<file path="src/rtl/ps2_pkg.sv">
// Shared types and constants for the PS/2 receiver with event FIFO.
package ps2_pkg;

    // Frame decoder states
    typedef enum logic [1:0] {
        StIdle,
        StData,
        StParity,
        StStop
    } ps2_state_e;

    localparam logic [7:0] PS2_PREFIX_EXT = 8'hE0;
    localparam logic [7:0] PS2_PREFIX_REL = 8'hF0;

    // Event layout: {release, extended, scancode[7:0]}
    localparam int unsigned PS2_EVT_W       = 10;
    localparam int unsigned PS2_EVT_REL_BIT = 9;
    localparam int unsigned PS2_EVT_EXT_BIT = 8;

    function automatic logic [PS2_EVT_W-1:0] ps2_make_evt(input logic       rel,
                                                          input logic       ext,
                                                          input logic [7:0] code);
        return {rel, ext, code};
    endfunction

endpackage

</file>
<file path="src/rtl/ps2_rx_fifo_if.sv">
// Consumer-side bus of the PS/2 receiver: event FIFO head, handshake and status.
interface ps2_rx_fifo_if
    import ps2_pkg::*;
#(
    parameter int unsigned FIFO_DEPTH = 8
) ();

    logic                              clear;
    logic                              ready;
    logic                              valid;
    logic [PS2_EVT_W-1:0]              code;
    logic [$clog2(FIFO_DEPTH+1)-1:0]   count;
    logic                              overflow;
    logic                              frame_err;

    // Receiver side
    modport master (
        input  clear,
        input  ready,
        output valid,
        output code,
        output count,
        output overflow,
        output frame_err
    );

    // Consumer side
    modport slave (
        output clear,
        output ready,
        input  valid,
        input  code,
        input  count,
        input  overflow,
        input  frame_err
    );

endinterface

</file>
<file path="src/rtl/ps2_debounce.sv">
// Two-flop synchroniser followed by a stability filter; the output only moves
// after the synchronised input has disagreed with it for DEBOUNCE_CYCLES cycles.
module ps2_debounce #(
    parameter int unsigned DEBOUNCE_CYCLES = 8
) (
    input  logic i_clk,
    input  logic i_rst,
    input  logic i_raw,
    output logic o_level
);

    localparam int unsigned CntW = (DEBOUNCE_CYCLES > 1) ? $clog2(DEBOUNCE_CYCLES) : 1;

    logic [1:0]      sync_q, sync_d;
    logic [CntW-1:0] cnt_q, cnt_d;
    logic            level_q, level_d;

    // Count consecutive disagreeing cycles; flip the level on the last one
    always_comb begin
        sync_d  = {sync_q[0], i_raw};
        level_d = level_q;
        cnt_d   = '0;
        if (sync_q[1] != level_q) begin
            if (cnt_q == CntW'(DEBOUNCE_CYCLES - 1)) begin
                level_d = sync_q[1];
            end else begin
                cnt_d = cnt_q + CntW'(1);
            end
        end
    end

    // State registers; lines idle high
    always_ff @(posedge i_clk or posedge i_rst) begin
        if (i_rst) begin
            sync_q  <= 2'b11;
            cnt_q   <= '0;
            level_q <= 1'b1;
        end else begin
            sync_q  <= sync_d;
            cnt_q   <= cnt_d;
            level_q <= level_d;
        end
    end

    assign o_level = level_q;

endmodule

</file>
<file path="src/rtl/ps2_rx_fifo.sv">
// PS/2 keyboard receiver: filtered pins, 11-bit frame decoder with watchdog,
// E0/F0 prefix folding and an event FIFO drained by valid/ready.
// Optional parity checking is enabled by defining PS2_RX_PARITY_CHECK_EN.
module ps2_rx_fifo
    import ps2_pkg::*;
#(
    parameter int unsigned DEBOUNCE_CYCLES = 8,
    parameter int unsigned FIFO_DEPTH      = 8,
    parameter int unsigned TIMEOUT_CYCLES  = 20000
) (
    input  logic          i_clk,
    input  logic          i_rst,
    input  logic          i_ps2_clk,
    input  logic          i_ps2_data,
    ps2_rx_fifo_if.master bus
);

    localparam int unsigned PtrW = $clog2(FIFO_DEPTH);
    localparam int unsigned CntW = $clog2(FIFO_DEPTH + 1);
    localparam int unsigned WdW  = $clog2(TIMEOUT_CYCLES + 1);

    logic clk_f, data_f, fall;

    ps2_debounce #(.DEBOUNCE_CYCLES(DEBOUNCE_CYCLES)) u_db_clk (
        .i_clk  (i_clk),
        .i_rst  (i_rst),
        .i_raw  (i_ps2_clk),
        .o_level(clk_f)
    );

    ps2_debounce #(.DEBOUNCE_CYCLES(DEBOUNCE_CYCLES)) u_db_data (
        .i_clk  (i_clk),
        .i_rst  (i_rst),
        .i_raw  (i_ps2_data),
        .o_level(data_f)
    );

    // ---------------- Frame decoder ----------------
    ps2_state_e     state_q;
    logic [2:0]     bit_cnt_q;
    logic [7:0]     shift_q;
    logic [7:0]     byte_q;
    logic           byte_vld_q;
    logic           ferr_q;
    logic           clk_prev_q;
    logic [WdW-1:0] wd_q;
    logic           stop_ok;

    assign fall = clk_prev_q & ~clk_f;

`ifdef PS2_RX_PARITY_CHECK_EN
    logic par_ok_q;
    assign stop_ok = data_f & par_ok_q;
`else
    assign stop_ok = data_f;
`endif

    // Frame FSM with watchdog; byte/error outputs are single-cycle registered pulses
    always_ff @(posedge i_clk or posedge i_rst) begin
        if (i_rst) begin
            state_q    <= StIdle;
            bit_cnt_q  <= '0;
            shift_q    <= '0;
            byte_q     <= '0;
            byte_vld_q <= 1'b0;
            ferr_q     <= 1'b0;
            clk_prev_q <= 1'b1;
            wd_q       <= '0;
`ifdef PS2_RX_PARITY_CHECK_EN
            par_ok_q   <= 1'b0;
`endif
        end else begin
            clk_prev_q <= clk_f;
            byte_vld_q <= 1'b0;
            ferr_q     <= 1'b0;
            if (bus.clear) begin
                state_q <= StIdle;
                wd_q    <= '0;
            end else if (state_q != StIdle && !fall && wd_q == WdW'(TIMEOUT_CYCLES - 1)) begin
                state_q <= StIdle;
                ferr_q  <= 1'b1;
                wd_q    <= '0;
            end else begin
                if (state_q != StIdle) begin
                    wd_q <= fall ? '0 : wd_q + WdW'(1);
                end
                if (fall) begin
                    unique case (state_q)
                        StIdle: begin
                            if (!data_f) begin
                                state_q   <= StData;
                                bit_cnt_q <= '0;
                                wd_q      <= '0;
                            end
                        end
                        StData: begin
                            shift_q   <= {data_f, shift_q[7:1]};
                            bit_cnt_q <= bit_cnt_q + 3'd1;
                            if (bit_cnt_q == 3'd7) begin
                                state_q <= StParity;
                            end
                        end
                        StParity: begin
`ifdef PS2_RX_PARITY_CHECK_EN
                            par_ok_q <= ^{shift_q, data_f};
`endif
                            state_q  <= StStop;
                        end
                        StStop: begin
                            state_q <= StIdle;
                            if (stop_ok) begin
                                byte_vld_q <= 1'b1;
                                byte_q     <= shift_q;
                            end else begin
                                ferr_q <= 1'b1;
                            end
                        end
                    endcase
                end
            end
        end
    end

    // ---------------- Prefix assembler + FIFO ----------------
    logic                 ext_q, ext_d, rel_q, rel_d;
    logic                 evt_vld;
    logic [PS2_EVT_W-1:0] evt;
    logic [PS2_EVT_W-1:0] mem_q [FIFO_DEPTH];
    logic [PtrW-1:0]      wr_q, wr_d, rd_q, rd_d;
    logic [CntW-1:0]      count_q, count_d;
    logic                 ovf_q, ovf_d;
    logic [PS2_EVT_W-1:0] code_q, code_d;
    logic                 full, pop, push, drop;

    // Fold prefixes into flags; any other byte becomes an event
    always_comb begin
        ext_d   = ext_q;
        rel_d   = rel_q;
        evt_vld = 1'b0;
        evt     = ps2_make_evt(rel_q, ext_q, byte_q);
        if (bus.clear || ferr_q) begin
            ext_d = 1'b0;
            rel_d = 1'b0;
        end else if (byte_vld_q) begin
            if (byte_q == PS2_PREFIX_EXT) begin
                ext_d = 1'b1;
            end else if (byte_q == PS2_PREFIX_REL) begin
                rel_d = 1'b1;
            end else begin
                evt_vld = 1'b1;
                ext_d   = 1'b0;
                rel_d   = 1'b0;
            end
        end
    end

    // FIFO bookkeeping; clear wins, a push into a full FIFO is kept if a pop frees a slot
    always_comb begin
        full    = (count_q == CntW'(FIFO_DEPTH));
        pop     = (count_q != '0) && bus.ready;
        push    = evt_vld && (!full || pop);
        drop    = evt_vld && full && !pop;
        wr_d    = wr_q;
        rd_d    = rd_q;
        count_d = count_q;
        ovf_d   = ovf_q;
        code_d  = '0;
        if (bus.clear) begin
            wr_d    = '0;
            rd_d    = '0;
            count_d = '0;
            ovf_d   = 1'b0;
        end else begin
            wr_d    = wr_q + PtrW'(push);
            rd_d    = rd_q + PtrW'(pop);
            count_d = count_q + CntW'(push) - CntW'(pop);
            ovf_d   = ovf_q | drop;
            // Next head comes from the bypass when it is the entry being written now
            if (count_d != '0) begin
                code_d = (push && wr_q == rd_d) ? evt : mem_q[rd_d];
            end
        end
    end

    // Storage array; needs no reset since entries are only read once written
    always_ff @(posedge i_clk) begin
        if (push && !bus.clear) begin
            mem_q[wr_q] <= evt;
        end
    end

    // Assembler flags and FIFO control registers
    always_ff @(posedge i_clk or posedge i_rst) begin
        if (i_rst) begin
            ext_q   <= 1'b0;
            rel_q   <= 1'b0;
            wr_q    <= '0;
            rd_q    <= '0;
            count_q <= '0;
            ovf_q   <= 1'b0;
            code_q  <= '0;
        end else begin
            ext_q   <= ext_d;
            rel_q   <= rel_d;
            wr_q    <= wr_d;
            rd_q    <= rd_d;
            count_q <= count_d;
            ovf_q   <= ovf_d;
            code_q  <= code_d;
        end
    end

    assign bus.valid     = (count_q != '0);
    assign bus.code      = code_q;
    assign bus.count     = count_q;
    assign bus.overflow  = ovf_q;
    assign bus.frame_err = ferr_q;

endmodule

</file>
<file path="src/flat_wrapper.sv">
// flat-port wrapper written by rule: the top's interface ports become plain ports
module ps2_rx_fifo_flat import ps2_pkg::*;
#(
    parameter int unsigned DEBOUNCE_CYCLES = 8,
    parameter int unsigned FIFO_DEPTH      = 8,
    parameter int unsigned TIMEOUT_CYCLES  = 20000
)
  (i_clk, i_rst, i_ps2_clk, i_ps2_data, bus_clear, bus_ready, bus_valid, bus_code, bus_count, bus_overflow, bus_frame_err);
  ps2_rx_fifo_if #(.FIFO_DEPTH(FIFO_DEPTH)) bus_i ();
  input  logic i_clk;
  input  logic i_rst;
  input  logic i_ps2_clk;
  input  logic i_ps2_data;
  input wire logic [$bits(bus_i.clear)-1:0] bus_clear;
  input wire logic [$bits(bus_i.ready)-1:0] bus_ready;
  output wire logic [$bits(bus_i.valid)-1:0] bus_valid;
  output wire logic [$bits(bus_i.code)-1:0] bus_code;
  output wire logic [$bits(bus_i.count)-1:0] bus_count;
  output wire logic [$bits(bus_i.overflow)-1:0] bus_overflow;
  output wire logic [$bits(bus_i.frame_err)-1:0] bus_frame_err;
  assign bus_i.clear = bus_clear;
  assign bus_i.ready = bus_ready;
  assign bus_valid = bus_i.valid;
  assign bus_code = bus_i.code;
  assign bus_count = bus_i.count;
  assign bus_overflow = bus_i.overflow;
  assign bus_frame_err = bus_i.frame_err;
  ps2_rx_fifo #(.DEBOUNCE_CYCLES(DEBOUNCE_CYCLES), .FIFO_DEPTH(FIFO_DEPTH), .TIMEOUT_CYCLES(TIMEOUT_CYCLES)) u_core (.i_clk(i_clk), .i_rst(i_rst), .i_ps2_clk(i_ps2_clk), .i_ps2_data(i_ps2_data), .bus(bus_i));
endmodule
</file>
<file path="config.mk">
export PLATFORM = asap7
export DESIGN_NAME = ps2_rx_fifo_flat
export DESIGN_NICKNAME = d
export VERILOG_FILES = /design/src/rtl/ps2_pkg.sv /design/src/rtl/ps2_rx_fifo_if.sv /design/src/rtl/ps2_debounce.sv /design/src/rtl/ps2_rx_fifo.sv /design/src/flat_wrapper.sv
export SDC_FILE = /design/constraint.sdc
export NUM_CORES = 1
export LEC_CHECK = 0
export BUFFER_PORTS_ARGS = -buffer_cell BUFx2_ASAP7_75t_R
export CAP_MARGIN = 20
export CORE_UTILIZATION = 45
export CORNER = BC
export DETAILED_ROUTE_END_ITERATION = 16
export GPL_TIMING_DRIVEN = 0
export MAX_ROUTING_LAYER = M5
export SLEW_MARGIN = 0
export SYNTH_ARGS = -nofsm -noshare
export SYNTH_HDL_FRONTEND = slang
export SYNTH_SLANG_ARGS = --single-unit
</file>
<file path="constraint.sdc">
# times in ps, capacitances in fF
create_clock -name i_clk -period 740 [get_ports i_clk]
set_input_delay 37 -clock i_clk [delete_from_list [all_inputs] [get_ports i_clk]]
set_output_delay 37 -clock i_clk [all_outputs]
set_load 1 [all_outputs]
</file>
==> results.py <==
metrics = {
    "worst_setup_path": {
        "crit_family": "simple AND/OR/NAND/NOR gates",
        "r2r-start": "u_core.byte_q[6]",
        "start_kind": "flop",
        "crit_arrival_ps": 409,
        "cp.depth": 9,
        "cp_max_fo": 10,
        "critPathSlowestCell": "DFFASRHQNx1",
        "startpoint": "u_core.byte_q[6]",
        "end_kind": "flop",
        "reg2reg_depth": 9,
        "path_buf_inv": 1,
        "critPathRequiredTime_ps": 796,
        "path_common_cell": "XNOR2x2",
        "crit_path_cell_trace": "INVx1, AND5x1, NOR3x1, FAx1, XNOR2x2, XNOR2x2, AO21x1, OR4x2, OA211x2",
        "crit_type": "reg -> reg",
        "cp_slowest_stage_delay_ps": 64,
    },
    "layout": {
        "drive_gt1_share_pct": 34.7,
        "synthToLayoutAreaGrowth_pct": 12.3,
        "diodes": 0,
        "fin_cells": 1108,
        "nets": 984,
    },
    "clock_network": {
        "hold_buffers": 7,
        "cts_buffers": 17,
        "cts_tree": "done",
        "root_buffer": "BUFx4",
        "cts_repair_resize_count": 0,
        "path_clk_slew_ps": 13,
        "clock_sinks": 154,
        "cts_buffer_depth": 2,
        "post-cts-setup-buffers": 0,
        "h-tree-depth": 4,
        "clk_latency_ps": 63,
    },
    "floorplanning": {
        "start_util_pct": 45.4,
        "die_w_um": 18.0,
        "fp.dieH_um": 18.0,
        "coreArea_um2": 255,
        "dieArea_um2": 325,
        "num_rows": 59,
        "ios": 23,
    },
    "placement": {
        "dp_hpwl_um": 1760,
        "dpl.cell_count": 1069,
        "io_buffers": 22,
        "place_congestion": 0.658,
    },
    "synthesis": {
        "syn_area_per_cell_um2": 0.135,
        "yosysSeqAreaShare_pct": 44.5,
        "ys_seq_elements": 154,
        "synth_cells": 855,
        "ys_warn_count": 1,
        "ys_types": 35,
        "netlist_area_um2": 116,
    },
    "timing": {
        "relSlewSlack_pct": 59.7,
        "fin_crit_ps": 353,
        "finalCritPeriodShare_pct": 47.7,
        "rsz0062_at_grt": "false",
        "finalHoldViolCount": 0,
        "slew_viol_final": 0,
        "final-setup-viol-count": 0,
        "tightest_slew_ps": 129,
        "skew_ps": 4.79,
        "tns_ps": 0,
        "max_freq_ghz": 2.83,
    },
    "power_and_ir_drop": {
        "power_density_nw_per_um2": 7280,
        "leakage_uw": 0.0780,
        "peakVddDrop_mv": 2.60,
    },
    "grt": {
        "grt_pass1_wl_um": 3710,
        "grt_start_max_net_pins": 41,
        "grt_pass1_vias": 6883,
        "grt_usage_pct": 11.9,
        "grt-ovfl-total": 0,
    },
    "detailed_routing": {
        "antenna_left": 0,
        "wl_per_cell_um": 2.18,
        "drt_first_pass_iters": 5,
        "wl_m2_um": 1040,
        "dr_wl_m4_um": 130,
        "vias_per_cell": 6.85,
        "drtIter0Drc": 130,
        "wl_um": 2410,
        "wl_m3_um": 1210,
        "dr_total_vias": 7591,
        "drc": 0,
    },
    "job": {
        "drv_cap": 0,
    },
    "min_path": {
        "hold_path.class": "in -> reg",
        "whs_path_depth": 4,
        "hp-start": "i_ps2_clk",
    },
    "outcome": {
        "status": "complete, no violations",
    },
}
-- final cells by class --
type	count	area (µm²)
fill	1364	125
multi-input combinational	537	55.0
sequential	154	51.4
buffer	60	4.61
inverter	103	4.52
clock buffer	23	4.42
tap	118	3.44
tie	74	3.24
timing repair buffer	30	2.43
clock inverter	9	0.758
-- layer usage --
metal / share of wire (%) / up-vias / GRT usage [%]
M4: 5.4 / 30 / 1.83
M5: 1.2 / 0 / 1.56
M7: 0 / - / -
M3: 50 / 279 / 18.9
M6: 0 / 0 / -
M1: - / 3054 / -
M2: 43 / 4228 / 22.3
-- sequential cells by signal, indices dropped and copies added (netlist names) --
register                  flops
u_core.bit_cnt_q              3
u_core.bus.code              10
u_core.bus.count              4
u_core.bus.frame_err          1
u_core.bus.overflow           1
u_core.byte_q                 8
u_core.byte_vld_q             1
u_core.clk_prev_q             1
u_core.ext_q                  1
u_core.mem_q                 80
u_core.rd_q                   3
u_core.rel_q                  1
u_core.shift_q                8
u_core.state_q                2
u_core.u_db_clk.cnt_q         3
u_core.u_db_clk.o_level       1
u_core.u_db_clk.sync_q        2
u_core.u_db_data.cnt_q        3
u_core.u_db_data.o_level      1
u_core.u_db_data.sync_q       2
u_core.wd_q                  15
u_core.wr_q                   3
-- placed cells by master (no fill, tap or decap), drive strengths merged --
| cell | count |
|---|---|
| AND2 | 49 |
| AND3 | 29 |
| AND4 | 12 |
| AND5 | 4 |
| AO21 | 19 |
| AO211 | 1 |
| AO22 | 2 |
| AO32 | 1 |
| AOI21 | 28 |
| AOI211 | 1 |
| BUF | 113 |
| DFFASRHQN | 74 |
| DFFHQN | 80 |
| FA | 1 |
| INV | 112 |
| NAND2 | 81 |
| NOR2 | 26 |
| NOR3 | 8 |
| OA21 | 93 |
| OA211 | 41 |
| OA31 | 3 |
| OAI21 | 18 |
| OAI22 | 10 |
| OR2 | 17 |
| OR3 | 39 |
| OR4 | 32 |
| OR5 | 7 |
| TIEHI | 74 |
| XNOR2 | 7 |
| XOR2 | 8 |
-- power breakdown --
part | switching (µW) | internal, µW
Combinational | 167 | 153
Sequential | 20.8 | 303
Clock | 129 | 171
Total | 317 | 628
-- worst reg2reg max path, delay by kind of cell (launching register included) --
kind                       cells  stage delay (ps)
and+or+nand+nor                3              112
AOI/OAI and AO/OA              2               56
buffers and inverters          1               42
DFF                            1               64
xor gates and xnor gates       2               52
adders and majority gates      1               21
-- cell families (layout without fill, tap and decap cells) --
group | count (synthesis) | count (layout) | share of synthesized area (%)
xor+xnor | 15 | 15 | 2.08
compound gates | 217 | 217 | 20.9
buf+inv | 163 | 225 | 7.89
simple gates | 304 | 304 | 24.4
fa+ha+maj | 1 | 1 | 0.177
flops | 154 | 154 | 44.5
other cells | 1 | 74 | 0.0379
-- cell usage after synthesis --
cell type / n / area share, %
AND2x2: 49 / 3.7
AND3x1: 29 / 2.2
AND4x1: 11 / 0.97
AND4x2: 1 / 0.10
AND5x1: 4 / 0.40
AO211x2: 1 / 0.20
AO21x1: 19 / 1.4
AO22x1: 2 / 0.23
AO32x1: 1 / 0.10
AOI211x1: 1 / 0.15
AOI21x1: 28 / 2.8
BUFx2: 56 / 3.5
BUFx3: 1 / 0.076
BUFx6f: 3 / 0.38
DFFASRHQNx1: 74 / 24
DFFHQNx1: 80 / 20
FAx1: 1 / 0.18
INVx1: 103 / 3.9
NAND2x1: 81 / 6.1
NOR2x1: 26 / 2.0
NOR3x1: 8 / 1.1
OA211x2: 41 / 4.1
OA21x2: 93 / 8.2
OA31x2: 3 / 0.57
OAI21x1: 18 / 1.8
OAI22x1: 10 / 1.3
OR2x2: 17 / 1.3
OR3x1: 39 / 3.0
OR4x1: 31 / 2.7
OR4x2: 1 / 0.10
OR5x1: 6 / 0.61
OR5x2: 1 / 0.11
TIEHIx1: 1 / 0.038
XNOR2x2: 7 / 0.97
XOR2x2: 8 / 1.1
-- stage by stage --
stage	util, %	power, µW	instance area [µm²]	setup WS (ps)	hold WS [ps]
6_report	51.0	945	130	387	7.61
2_1_floorplan	-	598	119	426	27.0
3_3_place_gp	48.6	651	124	392	31.9
5_1_grt	51.0	972	130	379	4.98
3_5_place_dp	48.7	651	124	392	32.1
4_1_cts	51.0	949	130	388	6.12
-- path summary, 6_finish.rpt --
check                                            end  slack (ps)
max                               u_core.bus.code[9]         387
min                        u_core.u_db_clk.sync_q[0]           8
max reg2reg                       u_core.bus.code[9]         387
min reg2reg                u_core.u_db_clk.sync_q[1]          30
max in group asynchronous   u_core.u_db_data.o_level         627
min in group asynchronous             u_core.wr_q[1]           9
(Power assumes the default switching activity.)
